## config.mk

```make
export PLATFORM = asap7
export DESIGN_NAME = rr_grant_arbiter_flat
export DESIGN_NICKNAME = d
export VERILOG_FILES = /design/src/rtl/rr_grant_arbiter_pkg.sv /design/src/rtl/rr_grant_arbiter_if.sv /design/src/rtl/rr_grant_arbiter_dec2to4.sv /design/src/rtl/rr_grant_arbiter.sv /design/src/flat_wrapper.sv
export SDC_FILE = /design/constraint.sdc
export NUM_CORES = 1
export LEC_CHECK = 0
export ABC_AREA = 0
export BUFFER_PORTS_ARGS = -buffer_cell BUFx2_ASAP7_75t_R
export CAP_MARGIN = 20
export CORE_AREA = 1 1 6.1 5.8
export CORNER = BC
export DETAILED_ROUTE_END_ITERATION = 8
export DIE_AREA = 0 0 7.1 6.8
export PLACE_DENSITY = 0.75
export SLEW_MARGIN = 15
export SYNTH_ARGS = -nofsm -noshare
export SYNTH_HDL_FRONTEND = slang
export SYNTH_HIERARCHICAL = 1
export SYNTH_MINIMUM_KEEP_SIZE = 0
export SYNTH_SLANG_ARGS = --single-unit
```

## constraint.sdc

```tcl
# times in ps, capacitances in fF
create_clock -name clk -period 205 [get_ports clk]
set_input_delay 10.25 -clock clk [delete_from_list [all_inputs] [get_ports clk]]
set_output_delay 10.25 -clock clk [all_outputs]
set_load 5 [all_outputs]
```

## src/rtl/rr_grant_arbiter_pkg.sv

```systemverilog
// Shared definitions for the four-requester round-robin arbiter.
// State encoding, sizing constants and the rotating priority search.
package rr_grant_arbiter_pkg;

    localparam int NREQ         = 4;
    localparam int IDX_W        = 2;
    localparam int MAX_HOLD_DEF = 15;

    typedef enum logic {
        ST_IDLE  = 1'b0,
        ST_GRANT = 1'b1
    } arb_state_t;

    // First requester found scanning ptr, ptr+1, ... modulo NREQ.
    function automatic logic [IDX_W-1:0] rr_pick(
        input logic [NREQ-1:0]  req,
        input logic [IDX_W-1:0] ptr
    );
        logic [IDX_W-1:0] pick;
        logic [IDX_W-1:0] cand;
        logic             found;
        pick  = ptr;
        found = 1'b0;
        for (int i = 0; i < NREQ; i++) begin
            cand = ptr + IDX_W'(i);
            if (!found && req[cand]) begin
                pick  = cand;
                found = 1'b1;
            end
        end
        return pick;
    endfunction

endpackage

```

## src/rtl/rr_grant_arbiter_if.sv

```systemverilog
// Request/grant bundle between requesters and the arbiter.
// The arbiter takes the slave side; the requester side is master.
interface rr_grant_arbiter_if
    import rr_grant_arbiter_pkg::*;
();

    logic             en;
    logic [NREQ-1:0]  req;
    logic [NREQ-1:0]  grant;
    logic [IDX_W-1:0] grant_idx;
    logic             grant_vld;
    logic             timeout;

    modport master (
        output en,
        output req,
        input  grant,
        input  grant_idx,
        input  grant_vld,
        input  timeout
    );

    modport slave (
        input  en,
        input  req,
        output grant,
        output grant_idx,
        output grant_vld,
        output timeout
    );

endinterface

```

## src/rtl/rr_grant_arbiter_dec2to4.sv

```systemverilog
// 2-to-4 one-hot grant decoder with enable.
// Output is all-zero whenever the enable is low.
module rr_grant_arbiter_dec2to4
    import rr_grant_arbiter_pkg::*;
(
    input  logic [IDX_W-1:0] idx,
    input  logic             en,
    output logic [NREQ-1:0]  dout
);

    always_comb begin
        dout = '0;
        if (en) begin
            unique case (1'b1)
                (idx == 2'd0): dout = 4'b0001;
                (idx == 2'd1): dout = 4'b0010;
                (idx == 2'd2): dout = 4'b0100;
                (idx == 2'd3): dout = 4'b1000;
            endcase
        end
    end

endmodule

```

## src/rtl/rr_grant_arbiter.sv

```systemverilog
// Round-robin arbiter: one owner at a time, bounded hold, rotating priority.
// All outputs are registers or a decode of registers.
module rr_grant_arbiter
    import rr_grant_arbiter_pkg::*;
#(
    parameter int MAX_HOLD = MAX_HOLD_DEF,
    parameter int HOLD_W   = 4
) (
    input  logic               clk,
    input  logic               rst_n,
    rr_grant_arbiter_if.slave  bus
);

    localparam logic [HOLD_W-1:0] HOLD_LAST = HOLD_W'(MAX_HOLD - 1);

    arb_state_t        state;
    logic [IDX_W-1:0]  ptr;
    logic [IDX_W-1:0]  gidx;
    logic [HOLD_W-1:0] hold_cnt;
    logic              vld;
    logic              tmo;
    logic              owner_req;

    assign owner_req = bus.req[gidx];

    always_ff @(posedge clk or negedge rst_n) begin
        if (!rst_n) begin
            state    <= ST_IDLE;
            ptr      <= '0;
            gidx     <= '0;
            hold_cnt <= '0;
            vld      <= 1'b0;
            tmo      <= 1'b0;
        end else begin
            tmo <= 1'b0;
            unique case (state)
                ST_IDLE: begin
                    if (bus.en && (|bus.req)) begin
                        gidx     <= rr_pick(bus.req, ptr);
                        hold_cnt <= '0;
                        vld      <= 1'b1;
                        state    <= ST_GRANT;
                    end
                end
                ST_GRANT: begin
                    hold_cnt <= hold_cnt + HOLD_W'(1);
                    // Release always passes through IDLE for a turnaround cycle.
                    if (!bus.en || !owner_req) begin
                        ptr   <= gidx + IDX_W'(1);
                        vld   <= 1'b0;
                        state <= ST_IDLE;
                    end else if (hold_cnt == HOLD_LAST) begin
                        ptr   <= gidx + IDX_W'(1);
                        vld   <= 1'b0;
                        tmo   <= 1'b1;
                        state <= ST_IDLE;
                    end
                end
            endcase
        end
    end

    rr_grant_arbiter_dec2to4 u_dec (
        .idx  (gidx),
        .en   (state == ST_GRANT),
        .dout (bus.grant)
    );

    assign bus.grant_idx = gidx;
    assign bus.grant_vld = vld;
    assign bus.timeout   = tmo;

endmodule

```

## src/flat_wrapper.sv

```systemverilog
// flat-port wrapper written by rule: the top's interface ports become plain ports
module rr_grant_arbiter_flat import rr_grant_arbiter_pkg::*;
#(
    parameter int MAX_HOLD = MAX_HOLD_DEF,
    parameter int HOLD_W   = 4
)
  (clk, rst_n, bus_en, bus_req, bus_grant, bus_grant_idx, bus_grant_vld, bus_timeout);
  rr_grant_arbiter_if bus_i ();
  input  logic clk;
  input  logic rst_n;
  input wire logic [$bits(bus_i.en)-1:0] bus_en;
  input wire logic [$bits(bus_i.req)-1:0] bus_req;
  output wire logic [$bits(bus_i.grant)-1:0] bus_grant;
  output wire logic [$bits(bus_i.grant_idx)-1:0] bus_grant_idx;
  output wire logic [$bits(bus_i.grant_vld)-1:0] bus_grant_vld;
  output wire logic [$bits(bus_i.timeout)-1:0] bus_timeout;
  assign bus_i.en = bus_en;
  assign bus_i.req = bus_req;
  assign bus_grant = bus_i.grant;
  assign bus_grant_idx = bus_i.grant_idx;
  assign bus_grant_vld = bus_i.grant_vld;
  assign bus_timeout = bus_i.timeout;
  rr_grant_arbiter #(.MAX_HOLD(MAX_HOLD), .HOLD_W(HOLD_W)) u_core (.clk(clk), .rst_n(rst_n), .bus(bus_i));
endmodule
```

==> results.sh, run 1 <==
export IMPL_io_pins=15
export IMPL_place_congestion=0.473
export IMPL_first_pass_iters=3
export IMPL_ys_ff_latch=11
export IMPL_vdd_drop_max_uv=10700
export IMPL_clk_latency_ps=30
export IMPL_setup_viol=0
export IMPL_powerDensity_nw_per_um2=32900
export IMPL_synth_most_common_cell="DFFASRHQNx1"
export IMPL_synth_flop_cell="DFFASRHQNx1"
export IMPL_clk_pin_slew_ps=15
export IMPL_rr_startpoint="u_core/bus.grant_idx[1]$_DFFE_PN0P_"
export IMPL_power_uw=473
export IMPL_drc=0
export IMPL_async_flop_share=1.00
export IMPL_multiInputGateArea_um2=6.40
export IMPL_yosysWarnings=34
export IMPL_synthCells=92
export IMPL_syn_area_um2=12.1
export IMPL_rows=17
export IMPL_fillers=147
export IMPL_setup_tns_ps=0
export IMPL_cts_htree_levels=1
export IMPL_cpLargestDelayFamily="flip-flops"
export IMPL_rrSetupSlack_ps=34
export IMPL_grtUsageTotal=0.0576
export IMPL_cts_sinks=11
export IMPL_max_cap_violations=0
export IMPL_worstPathBufferInverterCount=3
export IMPL_initialDrtViolationCount=13
export IMPL_dp_cells=145
export IMPL_drive_gt1_frac=0.368
export IMPL_synth_top_area_share=0.343
export IMPL_r2r_end="u_core/ptr[1]$_DFFE_PN0P_"
export IMPL_status="completed"
export IMPL_via_per_inst=5.66
export IMPL_grt_overflow_total=0
export IMPL_ys_top_cells_by_count="11 x DFFASRHQNx1, 10 x INVx1, 7 x AO21x1, 6 x NAND2x1, 6 x NOR2x1"
export IMPL_critPathMaxFanout=8
export IMPL_synthTopCellsByArea="DFFASRHQNx1 34%, AOI211x1 5.8%, AO21x1 5.0%, BUFx6f 4.8%, NAND2x1 4.3%"
export IMPL_seq_area_um2=4.17
export IMPL_synthDistinctLibCells=31
export IMPL_rsz0062_at_grt="no"
export IMPL_hp_class="input port to asynchronous set/reset pin"
export IMPL_grt_max_degree=13
export IMPL_worst_path_largest_cell_delay_ps=62
export IMPL_clock_path_buffers=2
export IMPL_relSlewSlack=0.834
export IMPL_setup_ws_ps=31.2
export IMPL_core_area_um2=23.1
export IMPL_postRouteAntennaNets=0
export IMPL_diodes=0
export IMPL_fin_cells=151
export IMPL_leakagePower_uw=0.00673
export IMPL_die_area_um2=48.3
export IMPL_die_w_um=7.10
export IMPL_period_share=0.848
export IMPL_dp_hpwl_um=160
export IMPL_wirelength_um=196
export IMPL_yosys_area_top_type="DFFASRHQNx1"
export IMPL_wl_per_cell_um=1.30
export IMPL_min_period_ps=174
export IMPL_cts_tree="done"
export IMPL_nets=125
export IMPL_route_vias_total=854
export IMPL_worstPathArrival_ps=164
export IMPL_pre_cts_slack_ps=34.6
export IMPL_hold_viol_final=0
export IMPL_startpoint_type="flop"
export IMPL_r2r_cells=5
export IMPL_yosysSeqAreaShare=0.343
export IMPL_port_buffers=14
export IMPL_start_util=0.527
export IMPL_area_growth_pct=18.4
export IMPL_grt_pass1_vias=811
export IMPL_syn_avg_cell_area_um2=0.132
export IMPL_root_buffer="BUFx2"
export IMPL_required_ps=195
export IMPL_grt_pass1_wl_um=346
export IMPL_die_h_um=6.80
export IMPL_cts_made_buffers=3
export IMPL_finClkSkew_ps=2.07
export IMPL_critPathCaptureType="primary output"
export IMPL_max_freq_mhz=5750
export IMPL_crit_type="flop to primary output"
export IMPL_slew_violations=0
export IMPL_slowest_stage="DFFASRHQNx1"
export IMPL_worstMarginPinSlew_ps=53.2
export IMPL_worstPathCellList="INVx1 -> INVx2 -> AND3x2 -> BUFx2"
[state kept, by name, summed over array words and instances (netlist names)]
| name | flops |
|---|---|
| u_core/hold_cnt | 4 |
| u_core/ptr | 2 |
| u_core/bus.grant_vld | 1 |
| u_core/bus.grant_idx | 2 |
| u_core/state | 1 |
| u_core/bus.timeout | 1 |
[power by group]
part | switching, uW | internal [uW]
Sequential | 48.9 | 114
Combinational | 145 | 112
Clock | 26.4 | 25.9
Total | 220 | 253
[how the worst max path moves through the flow]
stage | from | to | slack [ps] | cells past startpoint
6_report | u_core/bus.grant_idx[0]$_DFFE_PN0P_ | bus_grant[2] | 31 | 4
5_1_grt | u_core/bus.grant_idx[0]$_DFFE_PN0P_ | bus_grant[0] | 25 | 4
4_1_cts | u_core/bus.grant_idx[0]$_DFFE_PN0P_ | bus_grant[2] | 30 | 4
3_5_place_dp | u_core/bus.grant_idx[1]$_DFFE_PN0P_ | u_core/ptr[1]$_DFFE_PN0P_ | 35 | 5
3_3_place_gp | u_core/bus.grant_idx[1]$_DFFE_PN0P_ | u_core/state$_DFF_PN0_ | 35 | 5
2_1_floorplan | u_core/bus.grant_idx[1]$_DFFE_PN0P_ | u_core/state$_DFF_PN0_ | 31 | 5
[layout by cell type (no fill, tap or decap), drive strengths merged, types with 4 or more instances in the layout]
cell type	count
NAND2	6
AND4	4
AOI211	4
NOR2	7
INV	14
TIEHI	11
OR4	4
AND3	6
AO21	9
DFFASRHQN	11
BUF	22
[cells by family after synthesis]
kind of cell | synth area share
AOI/OAI and AO/OA | 0.240
buffers and inverters | 0.126
DFF | 0.343
other | 0.00360
and+or+nand+nor | 0.261
xor gates and xnor gates | 0.0264
[routing by layer]
layer / wire length (um) / share of wire / global-route usage / vias to the layer above
M1: - / - / - / 351
M5: 9 / 0.046 / 0.0244 / 0
M2: 70 / 0.36 / 0.122 / 452
M4: 18 / 0.092 / 0.0286 / 13
M6: 0 / 0 / 0 / 0
M7: 0 / 0 / 0 / -
M3: 97 / 0.49 / 0.108 / 38
[stage by stage]
step	hold slack, ps	util	area, um2
after floorplan	-6.65	-	12.6
after global placement	14.8	0.605	13.9
after detailed placement	15.0	0.605	13.9
after CTS	2.59	0.624	14.4
after global routing	2.29	0.624	14.4
final	1.99	0.624	14.4
[what timing repair did]
action | in CTS | in global routing
setup buffers | 0 | 0
resized for setup | 0 | 0
hold endpoints to repair | 11 | 0
hold buffers | 2 | 0
[area by class of cell]
class	count	share of cell area
clock buffers	4	0.0203
flip-flops and latches	11	0.290
tie cells	11	0.0335
inverters	14	0.0487
multi-input cells	59	0.445
repair buffers	18	0.0933
well taps	34	0.0690
[worst min-delay path, cell delays in order]
cell	delay, ps
BUFx2	10
BUFx2	11
BUFx2	23
Power figures use the tool's default switching activity.
==> inputs of run 2 (changes only) <==
--- a/config.mk
+++ b/config.mk
@@ -5,14 +5,14 @@
 export SDC_FILE = /design/constraint.sdc
 export NUM_CORES = 1
 export LEC_CHECK = 0
-export ABC_AREA = 0
+export ABC_AREA = 1
 export BUFFER_PORTS_ARGS = -buffer_cell BUFx2_ASAP7_75t_R
 export CAP_MARGIN = 20
-export CORE_AREA = 1 1 6.1 5.8
+export CORE_AREA = 1 1 6.5 6.2
 export CORNER = BC
 export DETAILED_ROUTE_END_ITERATION = 8
-export DIE_AREA = 0 0 7.1 6.8
-export PLACE_DENSITY = 0.75
+export DIE_AREA = 0 0 7.5 7.2
+export PLACE_DENSITY = 0.74
 export SLEW_MARGIN = 15
 export SYNTH_ARGS = -nofsm -noshare
 export SYNTH_HDL_FRONTEND = slang
==> constraint.sdc (replaced) <==
# times in ps, capacitances in fF
create_clock -name clk -period 180 [get_ports clk]
set_input_delay 9 -clock clk [delete_from_list [all_inputs] [get_ports clk]]
set_output_delay 9 -clock clk [all_outputs]
set_load 5 [all_outputs]
==> run 2 against run 1 <==
  * The flow now finishes with violations (setup timing)
  * Wire length increased by 40%
  * Sequential share of layout area decreased by 7.4 points
  * Power increased by 130%
  * Critical endpoint is now u_core/bus.grant_idx[1]$_DFFE_PN0P_
  * Largest cell class unchanged
  * Highest routed layer unchanged
==> results.sh, run 2 <==
export IMPL_ys_top_cells_by_count="19 x INVx1, 18 x NOR2x1, 12 x AO21x1, 11 x DFFASRHQNx1, 10 x OAI21x1"
export IMPL_cp_startpoint="u_core/ptr[0]$_DFFE_PN0P_"
export IMPL_root_buffer="BUFx2"
export IMPL_wirelength_um=275
export IMPL_worstMarginPinSlew_ps=39.2
export IMPL_finClkSkew_ps=2.09
export IMPL_min_period_ps=190
export IMPL_die_area_um2=54.0
export IMPL_synthDistinctLibCells=22
export IMPL_relSlewSlack=0.878
export IMPL_hp_class="input port to asynchronous set/reset pin"
export IMPL_nets=174
export IMPL_cts_sinks=11
export IMPL_powerDensity_nw_per_um2=57200
export IMPL_synth_most_common_cell="INVx1"
export IMPL_postRouteAntennaNets=0
export IMPL_largest_reg_flops=4
export IMPL_yosys_area_top_type="DFFASRHQNx1"
export IMPL_grtUsageTotal=0.0691
export IMPL_max_freq_mhz=5260
export IMPL_setup_ws_ps=-10.1
export IMPL_critPathMaxFanout=8
export IMPL_slew_violations=0
export IMPL_synth_flop_cell="DFFASRHQNx1"
export IMPL_ys_ff_latch=11
export IMPL_clock_path_buffers=2
export IMPL_leakagePower_uw=0.0104
export IMPL_period_share=1.06
export IMPL_worstPathCellList="BUFx6f -> BUFx6f -> OAI21x1 -> NAND2x1 -> NAND2x2 -> NOR2x1 -> AND2x4 -> AO21x1 -> OAI21x1"
export IMPL_clk_latency_ps=30
export IMPL_port_buffers=14
export IMPL_route_vias_total=1129
export IMPL_required_ps=196
export IMPL_regMostFlops="u_core/hold_cnt"
export IMPL_cts_htree_levels=1
export IMPL_io_pins=15
export IMPL_rrSetupSlack_ps=-10
export IMPL_hold_ws_ps=1.63
export IMPL_startpoint_type="flop"
export IMPL_critPathCaptureType="flop"
export IMPL_diodes=0
export IMPL_final_cell_mix="19 x BUFx2, 18 x INVx1, 18 x NOR2x1"
export IMPL_max_cap_violations=0
export IMPL_syn_area_um2=14.4
export IMPL_async_flop_share=1.00
export IMPL_final_common_cell="BUFx2"
export IMPL_rows=18
export IMPL_worst_path_largest_cell_delay_ps=47
export IMPL_synthCells=119
export IMPL_synthTopCellsByArea="DFFASRHQNx1 29%, NOR2x1 11%, OAI21x1 8.1%, AO21x1 7.3%, INVx1 5.8%"
export IMPL_hold_viol_final=0
export IMPL_drive_gt1_frac=0.380
export IMPL_grt_max_degree=12
export IMPL_grt_overflow_total=0
export IMPL_setup_viol=2
export IMPL_synth_top_area_share=0.290
export IMPL_pre_cts_slack_ps=-8.30
export IMPL_rr_startpoint="u_core/ptr[0]$_DFFE_PN0P_"
export IMPL_status="finished with violations"
export IMPL_yosysWarnings=34
export IMPL_start_util=0.542
export IMPL_place_congestion=0.472
export IMPL_dp_hpwl_um=223
export IMPL_slowest_stage="DFFASRHQNx1"
export IMPL_clk_pin_slew_ps=16
export IMPL_drc=0
export IMPL_initialDrtViolationCount=23
export IMPL_wl_per_cell_um=1.36
export IMPL_core_area_um2=26.5
export IMPL_grt_pass1_wl_um=474
export IMPL_cts_tree="done"
export IMPL_die_h_um=7.20
export IMPL_die_w_um=7.50
export IMPL_crit_type="flop to flop"
export IMPL_area_growth_pct=34.1
export IMPL_yosysSeqAreaShare=0.290
export IMPL_grt_pass1_vias=1096
export IMPL_worstPathArrival_ps=206
export IMPL_setup_tns_ps=-19.6
export IMPL_via_per_inst=5.59
export IMPL_syn_avg_cell_area_um2=0.121
export IMPL_violations="setup timing"
export IMPL_first_pass_iters=2
export IMPL_cts_made_buffers=3
export IMPL_rsz0062_at_grt="yes"
export IMPL_power_uw=1100
export IMPL_vdd_drop_max_uv=21800
export IMPL_fillers=151
[run 2: cell families after synthesis]
group	Yosys count	share of synthesized area
compound gates	33	0.244
xor+xnor	5	0.0558
buf+inv	26	0.0985
flops	11	0.290
other cells	1	0.00305
simple gates	43	0.309
[run 2: path summary, 6_finish.rpt]
| check | to | cells after the start |
|---|---|---|
| min in group clk | u_core/bus.timeout$_DFF_PN0_ | 4 |
| setup reg to reg | u_core/bus.grant_idx[1]$_DFFE_PN0P_ | 9 |
| hold / removal | u_core/bus.grant_idx[1]$_DFFE_PN0P_ | 3 |
| max in group asynchronous | u_core/state$_DFF_PN0_ | 3 |
| setup / recovery | u_core/bus.grant_idx[1]$_DFFE_PN0P_ | 9 |
| hold reg to reg | u_core/bus.grant_vld$_DFFE_PN0P_ | 2 |
[run 2: final cells by class]
type                    instances  area, um2  area share
well taps                      36       1.05      0.0545
flip-flops and latches         11       4.17       0.217
inverters                      24       1.14      0.0590
multi-input cells              81       8.85       0.459
tie cells                      11      0.481      0.0250
repair buffers                 35       3.12       0.162
clock buffers                   4      0.452      0.0235
[run 2: routing by layer]
metal  GRT usage  vias up  routed length, um
M1             -      458                  -
M2         0.144      601                100
M3         0.153       63                142
M4        0.0225        7                 27
M5        0.0137        0                  5
M6             0        0                  0
M7             0        -                  0
[run 2: per-stage QoR]
stage | utilization | instance area [um2] | cells
6_report | 0.727 | 19.3 | 202
5_1_grt | 0.727 | 19.3 | 202
3_3_place_gp | 0.682 | 18.1 | 192
3_5_place_dp | 0.682 | 18.1 | 192
4_1_cts | 0.726 | 19.2 | 202
2_1_floorplan | - | 14.9 | 129
[run 2: worst max-delay path, delay by kind of cell (launching register included)]
kind / cells / cell delay [ps]
compound gates: 3 / 37
simple gates: 4 / 54
flops: 1 / 47
buf+inv: 2 / 36
[run 2: repair_timing]
item	4_1_cts	5_1_grt
resized for setup	1	1
setup buffers	4	0
hold endpoints to repair	11	0
setup endpoints to repair	2	2
pin swaps	5	9
hold buffers	2	0
[run 2: power by group]
part / switching (uW) / leakage, uW / internal, uW
registers: 33.1 / 0.00123 / 138
logic: 448 / 0.00880 / 391
clock network: 32.4 / 0.000359 / 59.6
==> inputs of run 3 (changes only) <==
==> constraint.sdc (replaced) <==
# times in ps, capacitances in fF
create_clock -name clk -period 180 [get_ports clk]
set_input_delay 0 -clock clk [delete_from_list [all_inputs] [get_ports clk]]
set_output_delay 0 -clock clk [all_outputs]
set_load 5 [all_outputs]
==> run 3 against run 2 <==
  * The run still ends with setup timing unresolved
  * Global-route usage is 0.51 points lower
  * Maximum frequency is 0.21% lower
  * Register-to-register slack hardly changed
  * Power is 1.6% lower
  * Via count is 1.3% lower
  * Critical endpoint unchanged
==> results.sh, run 3 (synthesized netlist as in run 2, its figures left out) <==
export IMPL_status="finished with violations"
export IMPL_start_util=0.542
export IMPL_dp_hpwl_um=216
export IMPL_fin_cells=202
export IMPL_rows=18
export IMPL_grt_util_m2=0.149
export IMPL_grt_max_degree=12
export IMPL_route_vias_total=1114
export IMPL_vdd_drop_max_uv=22100
export IMPL_setup_ws_ps=-10.5
export IMPL_largest_reg_flops=4
export IMPL_grtUsageTotal=0.0640
export IMPL_io_pins=15
export IMPL_violations="setup timing"
export IMPL_fillers=143
export IMPL_grt_pass1_vias=1061
export IMPL_setup_viol=2
export IMPL_die_h_um=7.20
export IMPL_hold_ws_ps=3.96
export IMPL_wirelength_um=258
export IMPL_relSlewSlack=0.880
export IMPL_via_per_inst=5.51
export IMPL_rsz0062_at_grt="yes"
export IMPL_setup_tns_ps=-18.7
export IMPL_root_buffer="BUFx2"
export IMPL_cp_startpoint="u_core/ptr[0]$_DFFE_PN0P_"
export IMPL_clock_path_buffers=2
export IMPL_wl_per_cell_um=1.28
export IMPL_place_congestion=0.481
export IMPL_grt_use_m3=0.127
export IMPL_drive_gt1_frac=0.386
export IMPL_postRouteAntennaNets=0
export IMPL_slew_violations=0
export IMPL_min_period_ps=190
export IMPL_port_buffers=14
export IMPL_hp_class="input port to asynchronous set/reset pin"
export IMPL_cts_htree_levels=1
export IMPL_multiInputGateArea_um2=8.97
export IMPL_die_area_um2=54.0
export IMPL_worstPathArrival_ps=207
export IMPL_cts_made_buffers=3
export IMPL_die_w_um=7.50
export IMPL_regMostFlops="u_core/hold_cnt"
export IMPL_rr_startpoint="u_core/ptr[0]$_DFFE_PN0P_"
export IMPL_dp_cells=192
export IMPL_grt_pass1_wl_um=446
export IMPL_finClkSkew_ps=2.57
export IMPL_first_pass_iters=2
export IMPL_diodes=0
export IMPL_seq_area_um2=4.17
export IMPL_required_ps=196
export IMPL_critPathMaxFanout=5
export IMPL_clk_pin_slew_ps=17
export IMPL_initialDrtViolationCount=38
export IMPL_area_growth_pct=33.9
export IMPL_r2r_cells=8
export IMPL_worstMarginPinSlew_ps=38.4
export IMPL_critPathCaptureType="flop"
export IMPL_drc=0
export IMPL_final_common_cell="BUFx2"
export IMPL_max_freq_mhz=5250
export IMPL_final_util=0.726
export IMPL_cts_tree="done"
export IMPL_cts_sinks=11
export IMPL_nets=174
export IMPL_grt_use_m4=0.0210
export IMPL_pre_cts_slack_ps=-9.35
export IMPL_final_cell_mix="22 x BUFx2, 19 x INVx1, 18 x NOR2x1"
export IMPL_powerDensity_nw_per_um2=56400
export IMPL_clk_latency_ps=31
export IMPL_rrSetupSlack_ps=-10
export IMPL_max_cap_violations=0
export IMPL_grt_overflow_total=0
export IMPL_hold_viol_final=0
export IMPL_startpoint_type="flop"
export IMPL_period_share=1.06
export IMPL_grt_busiest_layer="M2"
export IMPL_core_area_um2=26.5
export IMPL_leakagePower_uw=0.0103
export IMPL_crit_type="flop to flop"
run 3: worst paths after layout:
path | to
worst max-delay path | u_core/bus.grant_idx[1]$_DFFE_PN0P_
worst min-delay path | u_core/ptr[0]$_DFFE_PN0P_
worst max register to register | u_core/bus.grant_idx[1]$_DFFE_PN0P_
worst min register to register | u_core/bus.grant_vld$_DFFE_PN0P_
max in group asynchronous | u_core/hold_cnt[3]$_DFFE_PN0P_
min in group clk | u_core/bus.timeout$_DFF_PN0_
run 3: critical path, cell delays in order, from the launching register on:
cell	delay, ps
DFFASRHQNx1	50
BUFx6f	20
XOR2x2	27
OAI21x1	11
NAND2x2	14
NOR2x1	11
AND2x4	15
AO21x1	16
OAI21x1	9
run 3: per-layer routing:
metal | routed length [um] | part of all wire
M3 | 124 | 0.48
M6 | 0 | 0
M4 | 20 | 0.078
M7 | 0 | 0
M5 | 5 | 0.019
M2 | 107 | 0.41
run 3: area by class of cell:
type                    instances  share of cell area
tie cells                      11              0.0250
well taps                      36              0.0546
flip-flops and latches         11               0.217
multi-input cells              81               0.466
inverters                      24              0.0599
clock buffers                   4              0.0235
repair buffers                 35               0.154
run 3: stage by stage:
stage                     total power [uW]  cell area [um2]
final                                 1080             19.2
after global routing                  1120             19.2
after CTS                             1070             19.0
after detailed placement               956             18.1
after global placement                 946             18.1
after floorplan                        790             14.9
run 3: power breakdown:
group | switching [uW] | internal [uW]
logic | 448 | 372
clock network | 33.6 | 59.6
registers | 32.8 | 138
run 3: timing repair:
| item | CTS | global route |
|---|---|---|
| cloned | 1 | 0 |
| pin swaps | 8 | 3 |
| hold buffers | 4 | 0 |
| endpoints found under the setup margin | 2 | 2 |
| setup buffers | 1 | 0 |
| gates resized for setup | 1 | 4 |
| endpoints found under the hold margin | 12 | 0 |
